--- src/rtl/bsa_pkg.sv ---
// bsa_pkg: shared state encoding and counter sizing for the bit-serial adder.
package bsa_pkg;

    typedef enum logic [1:0] {
        IDLE  = 2'd0,
        SHIFT = 2'd1,
        DONE  = 2'd2
    } state_t;

    function automatic int CNT_W(input int w);
        return (w < 2) ? 1 : $clog2(w);
    endfunction

endpackage

--- src/rtl/bit_serial_adder_full_adder_cell.sv ---
// full_adder_cell: combinational 1-bit full adder.
module full_adder_cell (
    input  logic a,
    input  logic b,
    input  logic cin,
    output logic sum,
    output logic cout
);

    assign sum  = a ^ b ^ cin;
    assign cout = (a & b) | (cin & (a ^ b));

endmodule

--- src/rtl/bit_serial_adder.sv ---
// bit_serial_adder: LSB-first serial add of two WIDTH-bit operands through one full-adder cell.
module bit_serial_adder
    import bsa_pkg::*;
#(
    parameter int WIDTH = 8
) (
    input  logic             clk,
    input  logic             rst,
    input  logic             in_valid,
    output logic             in_ready,
    input  logic [WIDTH-1:0] a,
    input  logic [WIDTH-1:0] b,
    input  logic             cin,
    output logic             out_valid,
    input  logic             out_ready,
    output logic [WIDTH-1:0] sum,
    output logic             cout
);

    localparam int CW = CNT_W(WIDTH);

    state_t           state, next;
    logic [WIDTH-1:0] a_sr, b_sr, sum_sr;
    logic [CW-1:0]    cnt;
    logic             carry, fa_sum, fa_cout, last;

    full_adder_cell u_fa (
        .a   (a_sr[0]),
        .b   (b_sr[0]),
        .cin (carry),
        .sum (fa_sum),
        .cout(fa_cout)
    );

    assign last = cnt == CW'(WIDTH - 1);

    always_ff @(posedge clk or posedge rst) begin
        if (rst) state <= IDLE;
        else     state <= next;
    end

    // Encoding 2'd3 is unreachable; the default arm sends it back to IDLE.
    always_comb begin
        next = IDLE;
        case (state)
            IDLE:    next = in_valid  ? SHIFT : IDLE;
            SHIFT:   next = last      ? DONE  : SHIFT;
            DONE:    next = out_ready ? IDLE  : DONE;
            default: next = IDLE;
        endcase
    end

    always_comb begin
        in_ready  = state == IDLE;
        out_valid = state == DONE;
    end

    always_ff @(posedge clk or posedge rst) begin
        if (rst) begin
            a_sr   <= '0;
            b_sr   <= '0;
            sum_sr <= '0;
            carry  <= 1'b0;
            cnt    <= '0;
        end else if (state == IDLE && in_valid) begin
            a_sr   <= a;
            b_sr   <= b;
            carry  <= cin;
            cnt    <= '0;
        end else if (state == SHIFT) begin
            sum_sr <= {fa_sum, sum_sr[WIDTH-1:1]};
            carry  <= fa_cout;
            a_sr   <= a_sr >> 1;
            b_sr   <= b_sr >> 1;
            cnt    <= last ? cnt : cnt + 1'b1;
        end
    end

    assign sum  = sum_sr;
    assign cout = carry;

endmodule
--- config.mk ---
export PLATFORM = asap7
export DESIGN_NAME = bit_serial_adder
export DESIGN_NICKNAME = d
export VERILOG_FILES = /design/src/rtl/bsa_pkg.sv /design/src/rtl/bit_serial_adder_full_adder_cell.sv /design/src/rtl/bit_serial_adder.sv
export SDC_FILE = /design/constraint.sdc
export NUM_CORES = 1
export LEC_CHECK = 0
export BUFFER_PORTS_ARGS = -buffer_cell BUFx4_ASAP7_75t_R
export CORE_UTILIZATION = 35
export CORNER = WC
export DETAILED_ROUTE_END_ITERATION = 10
export HOLD_SLACK_MARGIN = 5.0
export PLACE_DENSITY = 0.66
export SYNTH_ARGS = -nofsm -noshare
export SYNTH_HDL_FRONTEND = slang
export SYNTH_SLANG_ARGS = --single-unit
--- constraint.sdc ---
# times in ps, capacitances in fF
create_clock -name clk -period 640 [get_ports clk]
set_clock_uncertainty 20 [all_clocks]
set_input_delay 128 -clock clk [delete_from_list [all_inputs] [get_ports clk]]
set_output_delay 128 -clock clk [all_outputs]
set_load 2 [all_outputs]
# Word level (Yosys, flattened, before mapping)
# Index checks and enable logic that the tools add are counted.
[totals]
register_bits = 30
input_bits = 21
out_inout_bits = 11
word_cells = 35
[op_classes]
add_sub_neg = 1
eq_ne = 4
n_mux = 13
bitwise_logic = 6
n_reduce_logical = 5
[op_table]
columns = ["cell", "count"]
rows = [
  ["$mux W8", 4],
  ["$mux W3", 3],
  ["$pmux W2 S3", 1],
  ["$mux W2", 2],
  ["$reduce_and A2 Y1", 2],
  ["$add A3 B1 Y3 const B", 1],
  ["$eq A3 B3 Y1 const B", 1],
  ["$mux W1", 3],
  ["$and A1 B1 Y1", 2],
  ["$eq A2 B1 Y1 const B", 1],
  ["$eq A2 B2 Y1 const B", 1],
  ["$logic_not A2 Y1", 1],
  ["$ne A2 B1 Y1 const B", 1],
  ["$reduce_bool A2 Y1", 1],
  ["$xor A1 B1 Y1", 2],
  ["$logic_and A1 B1 Y1", 1],
  ["$not A1 Y1", 1],
  ["$or A1 B1 Y1", 1],
]

# Longest topological paths before layout
# Gate-level depths: netlist of run 1.
[depth]
ltp_word = 5
ltp_mapped = 5
mapped_depth_nobuf = 4

# By module
# A second synthesis of run 1 with hierarchy kept.
[unflattened]
cells_unflattened = 176
hier_area_um2 = 25.121
[by_module_without_submodules]
columns = ["module", "n_inst", "cells_per_inst", "area_each_um2", "seq_area_each_um2"]
rows = [
  ["bit_serial_adder", 1, 173, 24.771, 11.372],
  ["full_adder_cell", 1, 3, 0.350, 0.000],
]

# Least setup slack after synthesis of run 1
# OpenSTA, ideal clock, no wires.
[synth_timing]
kind = "reg-to-output"
start = "reg state[1]"
end = "out in_ready"
t_arrival_ps = 245.6
required_ps = 492.0
slack_ps = 246.4
path_stages_with_launch = 4
n_path_buf = 2
path_cell_list = "DFFASRHQNx1 BUFx3 BUFx2 AND2x2"
[synth_via]
elab_chain_cells = 1
[synth_rtl]
columns = ["item", "line_no", "text"]
rows = [
  ["from (decl)", "bit_serial_adder.sv:22", "state_t state, next;"],
  ["from (signal assigned)", "bit_serial_adder.sv:39", "else state <= next;"],
  ["$logic_not A2 Y1", "bit_serial_adder.sv:54", "in_ready = state == IDLE;"],
  ["to (decl)", "bit_serial_adder.sv:10", "output logic in_ready,"],
]
# Every way passes these cells.

# Worst setup path after layout of run 1
# Same ends and word-level chain as after synthesis.

==> results by group, run 1 <==
STA
  – Final Setup Violations: 0
  – Slew HR: 36.2%
  – Final hold violations: 0
  – Worst Max-Slew Pin Slew: 204 ps
  – Fin. max-slew vios: 0
  – Fmax: 2030 MHz
  – Hold Worst Slack: 63.9 ps
  – RSZ-0062 raised after global routing: no
  – Setup ws final: 146 ps
  – Setup TNS: 0 ps
  – Final min period: 494 ps
  – Fin crit share: 77.1%

Power
  – Final Power: 0.217 mW
  – P_leak: 277 nW
  – Power Density: 7260 mW/mm2
  – Net Sw Frac: 37.5%
  – Internal power consumption: 0.135 mW
  – Comb power frac: 51.4%
  – Sw power: 0.0814 mW
  – Sequential power share: 36.6%
  – Worst vdd ir: 0.00200 V
  – Clock power frac: 12.0%

GRT
  – Largest net degree at the start of global routing: 31
  – First-pass GRT wire length: 730 um
  – Total gr overflow: 0
  – GRT Total Usage: 5.43%
  – Vias in the first global route: 1541

Placed design
  – HPWL Detailed: 327 um
  – Place WS: 227 ps
  – Placer Congestion: 0.520
  – I/O Buffers: 31

Finish
  – NumNets Final: 250
  – Commonest non-fill, non-tap cell in the layout: BUFx4
  – Fraction of layout cells with a size suffix above 1: 32.0%
  – P&R area growth vs syn: 24.0%
  – # diodes: 0
  – Most frequent cells in the layout: BUFx4, INVx1, DFFASRHQNx1, TIEHIx1, OA21x2

Setup path
  – Critical path type: reg -> out
  – Critical path capture point type: output pin
  – Arr. time, crit path: 346 ps
  – CP top delay family: buffers and inverters
  – Crit path max fanout: 23
  – R2R depth: 3
  – CP Launch Type: flip-flop
  – Max stage delay cell, worst path: DFFASRHQNx1
  – CP Buf/Inv Count: 2
  – CP Cell Sequence: BUFx2 -> AND2x2 -> BUFx4
  – Largest stage delay on the critical path: 99 ps
  – Critical path data required time: 492 ps
  – Critical path depth: 3

Logic synthesis
  – Synth Warn #: 1
  – Synth unique cells: 21
  – Post-synth top flop: DFFASRHQNx1
  – Seq/Total Area, Yosys: 47.2%
  – Syn_area_per_cell: 0.142 um2
  – Cells after synthesis: 170
  – Synthesis-stage register bit count: 30
  – Synth async-reset ratio: 100%
  – Post-Syn Area: 24.1 um2

Floorplan
  – Core ar.: 66.9 um2
  – Row cnt: 30
  – Die W: 10.3 um
  – Die H: 10.3 um
  – Num ports: 32
  – Die area: 106 um2
  – Starting Density: 36.0%

Min path
  – Hold depth: 1
  – Hold Crit Class: reg -> reg

Routing
  – DRT antenna net count: 0
  – DR DRC count: 0
  – Via count: 1739
  – WL final: 462 um
  – Drt via density: 6.04
  – Router iterations before antenna repair: 3
  – Avg WL per Cell: 1.60 um
  – DRT iter0 DRCs: 35

Clock network
  – Clock Tree Root: BUFx2
  – CTS tree: done
  – Postcts setup bufs: 0
  – Num CTS Buffers: 5
  – H-Tree Depth: 2
  – Cts-stage hold buffer count: 0
  – Reg clk slew, reported paths: 44 ps
  – Skew-Pair Late Insertion Delay: 76 ps
  – CTS sink cnt: 30
  – Clk buf depth: 2
  – Resize count post-CTS: 0

Run status
  – Status: complete, no violations

Run
  – Max-cap violations: 0
[registers in the layout, summed over array words and instances, names as in the netlist]
register  cells
state         2
cout          1
b_sr          8
a_sr          8
sum           8
cnt           3
[per-layer routing]
metal  track usage [%]  routed length, um  share of wire (%)  up-vias
M1                   -                  -                  -      658
M2                13.0                192                 42      981
M3                9.46                214                 46       80
M4                2.28                 37                8.0       20
M5                2.06                 17                3.7        0
M6                   0                  0                  0        0
M7                   0                  0                  0        -
[area by class of cell]
| type | instances | area (um2) |
|---|---|---|
| Clock inverter | 1 | 0.0729 |
| Sequential cell | 30 | 11.4 |
| Fill cell | 364 | 37.0 |
| Multi-Input combinational cell | 96 | 10.1 |
| Tap cell | 60 | 1.75 |
| Clock buffer | 6 | 0.539 |
| Inverter | 31 | 1.37 |
| Tie cell | 30 | 1.31 |
| Timing Repair Buffer | 34 | 3.38 |
[cells in the mapped netlist (2+ instances only)]
| master | instances | share of area [%] |
|---|---|---|
| AO22x2 | 8 | 4.8 |
| OR3x1 | 10 | 3.6 |
| AND2x2 | 4 | 1.5 |
| AO221x1 | 9 | 5.4 |
| BUFx6f | 2 | 1.2 |
| AO22x1 | 2 | 1.1 |
| BUFx2 | 7 | 2.1 |
| DFFASRHQNx1 | 30 | 47 |
| NOR2x1 | 9 | 3.3 |
| AO21x1 | 8 | 2.9 |
| OAI21x1 | 4 | 1.9 |
| AND3x1 | 17 | 6.2 |
| BUFx3 | 2 | 0.73 |
| INVx1 | 31 | 5.6 |
| NAND2x1 | 2 | 0.73 |
| OA21x2 | 19 | 8.1 |
| AOI21x1 | 2 | 0.97 |
[metrics by stage]
| step | instance area [um2] | std cells | util, % |
|---|---|---|---|
| after floorplan | 25.4 | 199 | - |
| after global placement | 29.3 | 281 | 43.7 |
| after detailed placement | 29.3 | 281 | 43.7 |
| after CTS | 29.9 | 288 | 44.6 |
| after global routing | 29.9 | 288 | 44.6 |
| final | 29.9 | 288 | 44.6 |
[worst reg2reg max path: cells and delay by family, from the launching register on]
family,cells,stage delay [ps]
AO/OA/AOI/OAI,1,57
buffers and inverters,1,86
flip-flops,1,143
AND/OR/NAND/NOR,1,82
[kinds of logic after synthesis]
kind of cell             count (synthesis)  share of synthesized area [%]
flip-flops                              30                           47.2
adder cells (fa/ha/maj)                  1                          0.847
other                                    1                          0.182
buffers and inverters                   43                           10.8
AND/OR/NAND/NOR                         43                           15.7
AO/OA/AOI/OAI                           52                           25.2
[worst paths after layout]
check                      startpoint  endpoint  slack (ps)
max                          state[1]  in_ready         146
max in group asynchronous         rst   a_sr[1]         462
min in group asynchronous         rst  state[0]          85
max reg2reg                  state[0]   b_sr[6]         227
min                            sum[7]    sum[7]          64
min reg2reg                    sum[7]    sum[7]          64
[power groups by stage]
| stage | combinational (mW) | sequential [mW] | clock (mW) |
|---|---|---|---|
| after floorplan | 0.0932 | 0.0787 | 0 |
| after global routing | 0.118 | 0.0804 | 0.0277 |
| after global placement | 0.111 | 0.0803 | 0 |
| final | 0.111 | 0.0794 | 0.0260 |
| after detailed placement | 0.112 | 0.0805 | 0 |
| after CTS | 0.112 | 0.0794 | 0.0262 |
(Power assumes the default switching activity.)
==> run 2, diff against run 1 <==
- clock period: 640 -> 510 ps (I/O delays scaled with it)
==> run 2 against run 1 <==
  * Die area is the same
  * Sequential share of layout area shrank 0.093 points
  * Sequential power grew 26%
  * Clock power grew 16%
  * Cell area grew 0.24%
  * Register-to-register slack lost 91 ps
  * Critical path depth is the same
  * Final cell count grew 0.35%
  * Largest cell class unchanged
  * Largest power group unchanged
  * Highest routed layer unchanged
==> results by group, run 2 (synthesized netlist as in run 1, its figures left out) <==
Run status
  – Status: complete, no violations (unchanged)

Finish
  – Fillers: 358 (was 364)
  – Most frequent cells in the layout: BUFx4, INVx1, DFFASRHQNx1, TIEHIx1, OA21x2 (unchanged)
  – Design area: 29.9 um2 (about the same)
  – NumNets Final: 252 (was 250)
  – Commonest non-fill, non-tap cell in the layout: BUFx4 (unchanged)
  – # diodes: 0 (unchanged)
  – Fraction of layout cells with a size suffix above 1: 32.3% (was 32.0%)
  – P&R area growth vs syn: 24.3% (was 24.0%)

Setup path
  – Critical path origin: state[1] (unchanged)
  – Critical path capture point type: output pin (unchanged)
  – Largest stage delay on the critical path: 99 ps (about the same)
  – Reg-to-Reg Start: state[1] (was state[0])
  – Worst r2r dst: cnt[1] (was b_sr[6])
  – CP top delay family: buffers and inverters (unchanged)
  – Critical path depth: 3 (unchanged)
  – Crit path max fanout: 23 (unchanged)
  – CP Launch Type: flip-flop (unchanged)
  – CP Cell Sequence: BUFx2 -> AND2x2 -> BUFx4 (unchanged)
  – R2R depth: 4 (was 3)
  – Critical path data required time: 388 ps (was 492 ps)
  – CP Buf/Inv Count: 2 (unchanged)
  – Critical path endpoint: in_ready (unchanged)
  – R2r setup slk: 135 ps (was 227 ps)
  – Max stage delay cell, worst path: DFFASRHQNx1 (unchanged)
  – Arr. time, crit path: 347 ps (was 346 ps)
  – Critical path type: reg -> out (unchanged)

Routing
  – Via count: 1767 (was 1739)
  – DRT iter0 DRCs: 31 (was 35)
  – Avg WL per Cell: 1.55 um (was 1.60 um)
  – DRT antenna net count: 0 (unchanged)
  – WL final: 449 um (was 462 um)
  – Drt via density: 6.11 (was 6.04)
  – Router iterations before antenna repair: 4 (was 3)
  – DR DRC count: 0 (unchanged)

Placed design
  – I/O Buffers: 31 (unchanged)
  – Placer Congestion: 0.510 (was 0.520)
  – HPWL Detailed: 323 um (was 327 um)
  – Area after DPL: 29.4 um2 (was 29.3 um2)

Power
  – Worst vdd ir: 0.00184 V (was 0.00200 V)
  – Power Density: 9060 mW/mm2 (was 7260 mW/mm2)
  – P_leak: 278 nW (was 277 nW)

Floorplan
  – Row cnt: 30 (unchanged)
  – Die H: 10.3 um (unchanged)
  – Die W: 10.3 um (unchanged)
  – Num ports: 32 (unchanged)
  – Die area: 106 um2 (unchanged)
  – Starting Density: 36.0% (unchanged)
  – Core ar.: 66.9 um2 (unchanged)

Clock network
  – Cts-stage hold buffer count: 0 (unchanged)
  – Num CTS Buffers: 5 (unchanged)
  – CTS sink cnt: 30 (unchanged)
  – Skew-Pair Late Insertion Delay: 73 ps (was 76 ps)
  – Resize count post-CTS: 0 (unchanged)
  – CTS tree: done (unchanged)
  – Reg clk slew, reported paths: 39 ps (was 44 ps)
  – Postcts setup bufs: 0 (unchanged)
  – Clk buf depth: 2 (unchanged)
  – Clock Tree Root: BUFx2 (unchanged)
  – H-Tree Depth: 2 (unchanged)

STA
  – Setup TNS: 0 ps (unchanged)
  – Fin. max-slew vios: 0 (unchanged)
  – Final Setup Violations: 0 (unchanged)
  – Fin crit share: 91.9%
  – Final hold violations: 0 (unchanged)
  – RSZ-0062 raised after global routing: no (unchanged)
  – Fmax: 2130 MHz
  – Worst Max-Slew Pin Slew: 200 ps (was 204 ps)
  – Final min period: 469 ps
  – Slew HR: 37.6% (was 36.2%)

GRT
  – GRT Total Usage: 5.36% (was 5.43%)
  – Largest net degree at the start of global routing: 31 (unchanged)
  – First-pass GRT wire length: 735 um (was 730 um)
  – Vias in the first global route: 1621 (was 1541)
  – Total gr overflow: 0 (unchanged)

Min path
  – Hold Crit Class: in -> reg (was reg -> reg)

Run
  – Max-cap violations: 0 (unchanged)
==> run 2: worst min-delay path by stage <==
stage | startpoint | to | slack, ps | depth (start not counted)
after detailed placement | sum[7] | sum[7] | 69 | 1
after global placement | sum[7] | sum[7] | 67 | 1
after floorplan | sum[7] | sum[7] | 61 | 1
after CTS | out_ready | state[1] | 45 | 3
final | out_ready | state[1] | 47 | 3
after global routing | out_ready | state[1] | 43 | 3
==> run 2: metrics by stage <==
step	util, %	power, mW	cells	setup WS, ps	hold slack [ps]
6_report	44.7	0.271	289	41.4	46.5
5_1_grt	44.7	0.282	289	29.2	42.9
4_1_cts	44.7	0.273	289	41.1	45.1
3_5_place_dp	43.9	0.243	283	129	68.5
3_3_place_gp	43.9	0.241	283	132	67.4
2_1_floorplan	-	0.216	199	142	60.9
==> run 2: area by class of cell <==
type	count	area [um2]	share of cell area, %
well taps	60	1.75	5.84
repair buffers	36	3.53	11.8
inverters	31	1.37	4.58
clock buffers	6	0.539	1.80
tie cells	30	1.31	4.38
flip-flops and latches	30	11.4	38.0
multi-input cells	96	10.1	33.6
==> run 2: power by group <==
group | internal [mW] | leakage, nW | switching (mW)
registers | 0.0841 | 69.3 | 0.0160
logic | 0.0731 | 201 | 0.0675
clock network | 0.0130 | 8.02 | 0.0172
total | 0.170 | 278 | 0.101
==> run 2: worst reg2reg max path, stage delays in order (launching register included) <==
cell and delay, ps:
DFFASRHQNx1 99, INVx1 72, BUFx2 75, OR5x1 47, AND3x1 36
==> run 2: per-layer routing <==
metal  up-vias  wire [um]  GRT usage (%)
M5           0         14           1.91
M3          91        218           10.4
M2         994        177           11.6
M7           -          0              0
M4          21         39           2.36
M1         661          -              -
M6           0          0              0
==> run 3, diff against run 2 <==
- CELL_PAD_IN_SITES_DETAIL_PLACEMENT: unset -> 1
- CELL_PAD_IN_SITES_GLOBAL_PLACEMENT: unset -> 2
- CTS_CLUSTER_DIAMETER: unset -> 30
- PLACE_DENSITY: 0.66 -> 0.87
==> run 3 against run 2 <==
  * Fmax is 0.39% higher
  * Critical endpoint is now out_valid
  * Global-route usage up 0.34 points
  * Sequential share of layout area fell by 0.42 points
  * Sequential cell count unchanged
  * Sequential power barely moved
  * Highest routed layer unchanged
  * Setup slack gained 1.8 ps
  * Largest cell class unchanged
  * Critical path depth did not move
  * Non-clock buffer count is the same
  * Routed wire length up 4.0%
  * Hold slack got worse by 5.8 ps
==> results by group, run 3 (synthesized netlist as in run 1, its figures left out) <==
GRT
  – Vias in the first global route: 1623 (was 1621)
  – GRT Total Usage: 5.70% (was 5.36%)
  – Largest net degree at the start of global routing: 31 (unchanged)
  – Total gr overflow: 0 (unchanged)
  – First-pass GRT wire length: 782 um (was 735 um)

Finish
  – Post-route non-filler standard cell count: 291 (was 289)
  – NumNets Final: 252 (unchanged)
  – P&R area growth vs syn: 25.7% (was 24.3%)
  – Final design utilization: 45.3% (was 44.7%)
  – Commonest non-fill, non-tap cell in the layout: BUFx4 (unchanged)
  – Most frequent cells in the layout: BUFx4, DFFASRHQNx1, TIEHIx1, INVx1, OA21x2 (was BUFx4, INVx1, DFFASRHQNx1, TIEHIx1, OA21x2)
  – # diodes: 0 (unchanged)
  – Design area: 30.3 um2 (was 29.9 um2)
  – Fillers: 455 (was 358)
  – Fraction of layout cells with a size suffix above 1: 33.3% (was 32.3%)

Placed design
  – Placed Cells: 283 (unchanged)
  – I/O Buffers: 31 (unchanged)
  – HPWL Detailed: 339 um (was 323 um)
  – Area after DPL: 29.4 um2 (about the same)
  – Placer Congestion: 0.503 (was 0.510)
  – Place WS: 95.0 ps (was 129 ps)

STA
  – Final Setup Violations: 0 (unchanged)
  – Fin. max-slew vios: 0 (unchanged)
  – Worst Max-Slew Pin Slew: 201 ps (was 200 ps)
  – Final min period: 467 ps (was 469 ps)
  – Hold Worst Slack: 40.7 ps (was 46.5 ps)
  – Final hold violations: 0 (unchanged)
  – Fmax: 2140 MHz (was 2130 MHz)
  – RSZ-0062 raised after global routing: no (unchanged)
  – Setup ws final: 43.2 ps (was 41.4 ps)
  – Slew HR: 37.2% (was 37.6%)
  – Fin crit share: 91.5% (was 91.9%)
  – Setup TNS: 0 ps (unchanged)

Clock network
  – H-Tree Depth: 2 (unchanged)
  – CTS sink cnt: 30 (unchanged)
  – Clk buf depth: 2 (unchanged)
  – Clock Tree Root: BUFx2 (unchanged)
  – Postcts setup bufs: 0 (unchanged)
  – Skew-Pair Late Insertion Delay: 76 ps (was 73 ps)
  – Reg clk slew, reported paths: 45 ps (was 39 ps)
  – Num CTS Buffers: 5 (unchanged)
  – CTS tree: done (unchanged)

Routing
  – Router iterations before antenna repair: 2 (was 4)
  – Avg WL per Cell: 1.60 um (was 1.55 um)
  – WL final: 467 um (was 449 um)
  – DR DRC count: 0 (unchanged)
  – Via count: 1733 (was 1767)
  – DRT antenna net count: 0 (unchanged)
  – DRT iter0 DRCs: 32 (was 31)
  – Drt via density: 5.96 (was 6.11)

Power
  – Power Density: 9320 mW/mm2 (was 9060 mW/mm2)
  – Final Power: 0.282 mW (was 0.271 mW)
  – P_leak: 286 nW (was 278 nW)
  – Worst vdd ir: 0.00182 V (was 0.00184 V)

Setup path
  – Worst r2r dst: a_sr[3] (was cnt[1])
  – Critical path endpoint: out_valid (was in_ready)
  – Crit path max fanout: 11 (was 23)
  – Critical path data required time: 388 ps (about the same)
  – Critical path origin: state[1] (unchanged)
  – R2R depth: 3 (was 4)
  – Arr. time, crit path: 345 ps (was 347 ps)
  – Critical path type: reg -> out (unchanged)
  – R2r setup slk: 116 ps (was 135 ps)
  – CP Launch Type: flip-flop (unchanged)
  – Reg-to-Reg Start: state[0] (was state[1])
  – Critical path capture point type: output pin (unchanged)

Floorplan
  – Core ar.: 66.9 um2 (unchanged)
  – Num ports: 32 (unchanged)
  – Row cnt: 30 (unchanged)
  – Die area: 106 um2 (unchanged)
  – Die W: 10.3 um (unchanged)
  – Die H: 10.3 um (unchanged)
  – Starting Density: 36.0% (unchanged)

Run status
  – Status: complete, no violations (unchanged)

Run
  – Max-cap violations: 0 (unchanged)

Min path
  – Hold Crit Class: in -> reg (unchanged)
## run 3: changes by cell type in the layout (fill, tap and decap cells not counted), sizes merged
cell and delta:
INV +1, BUF +1
## run 3: worst min-delay path by stage
stage               startpoint       end  slack (ps)  cells after the start
global placement        sum[7]    sum[7]          65                      1
CTS                  out_ready  state[1]          40                      3
finish               out_ready  state[1]          41                      3
floorplan               sum[7]    sum[7]          61                      1
detailed placement      sum[7]    sum[7]          66                      1
global route         out_ready  state[1]          39                      3
## run 3: power breakdown
group	switching, mW	leakage, nW	total, mW	internal [mW]
Combinational	0.0674	202	0.141	0.0732
Sequential	0.0168	69.3	0.101	0.0841
Clock	0.0192	14.3	0.0406	0.0213
Total	0.104	286	0.282	0.179
## run 3: what timing repair did
action	CTS	global route
endpoints found under the setup margin	0	1
hold buffers	0	0
resized for setup	0	1
## run 3: metal layers
| metal | vias up | global-route usage, % | wire (um) |
|---|---|---|---|
| M1 | 663 | - | - |
| M2 | 968 | 13.3 | 188 |
| M3 | 84 | 10.3 | 220 |
| M4 | 18 | 2.36 | 38 |
| M5 | 0 | 2.14 | 19 |
| M6 | 0 | 0 | 0 |
| M7 | - | 0 | 0 |
## run 3: worst max-delay path, stage by stage (launching register included)
cell         delay (ps)
DFFASRHQNx1         138
INVx2                53
AND2x2               42
BUFx4                36
## run 3: area by class of cell
cell class / instances / area [um2] / share of cell area, %
tie cells: 30 / 1.31 / 4.33
flip-flops and latches: 30 / 11.4 / 37.6
inverters: 31 / 1.39 / 4.57
clock inverters: 1 / 0.0729 / 0.241
clock buffers: 7 / 0.773 / 2.55
repair buffers: 36 / 3.54 / 11.7
well taps: 60 / 1.75 / 5.78
multi-input cells: 96 / 10.1 / 33.3
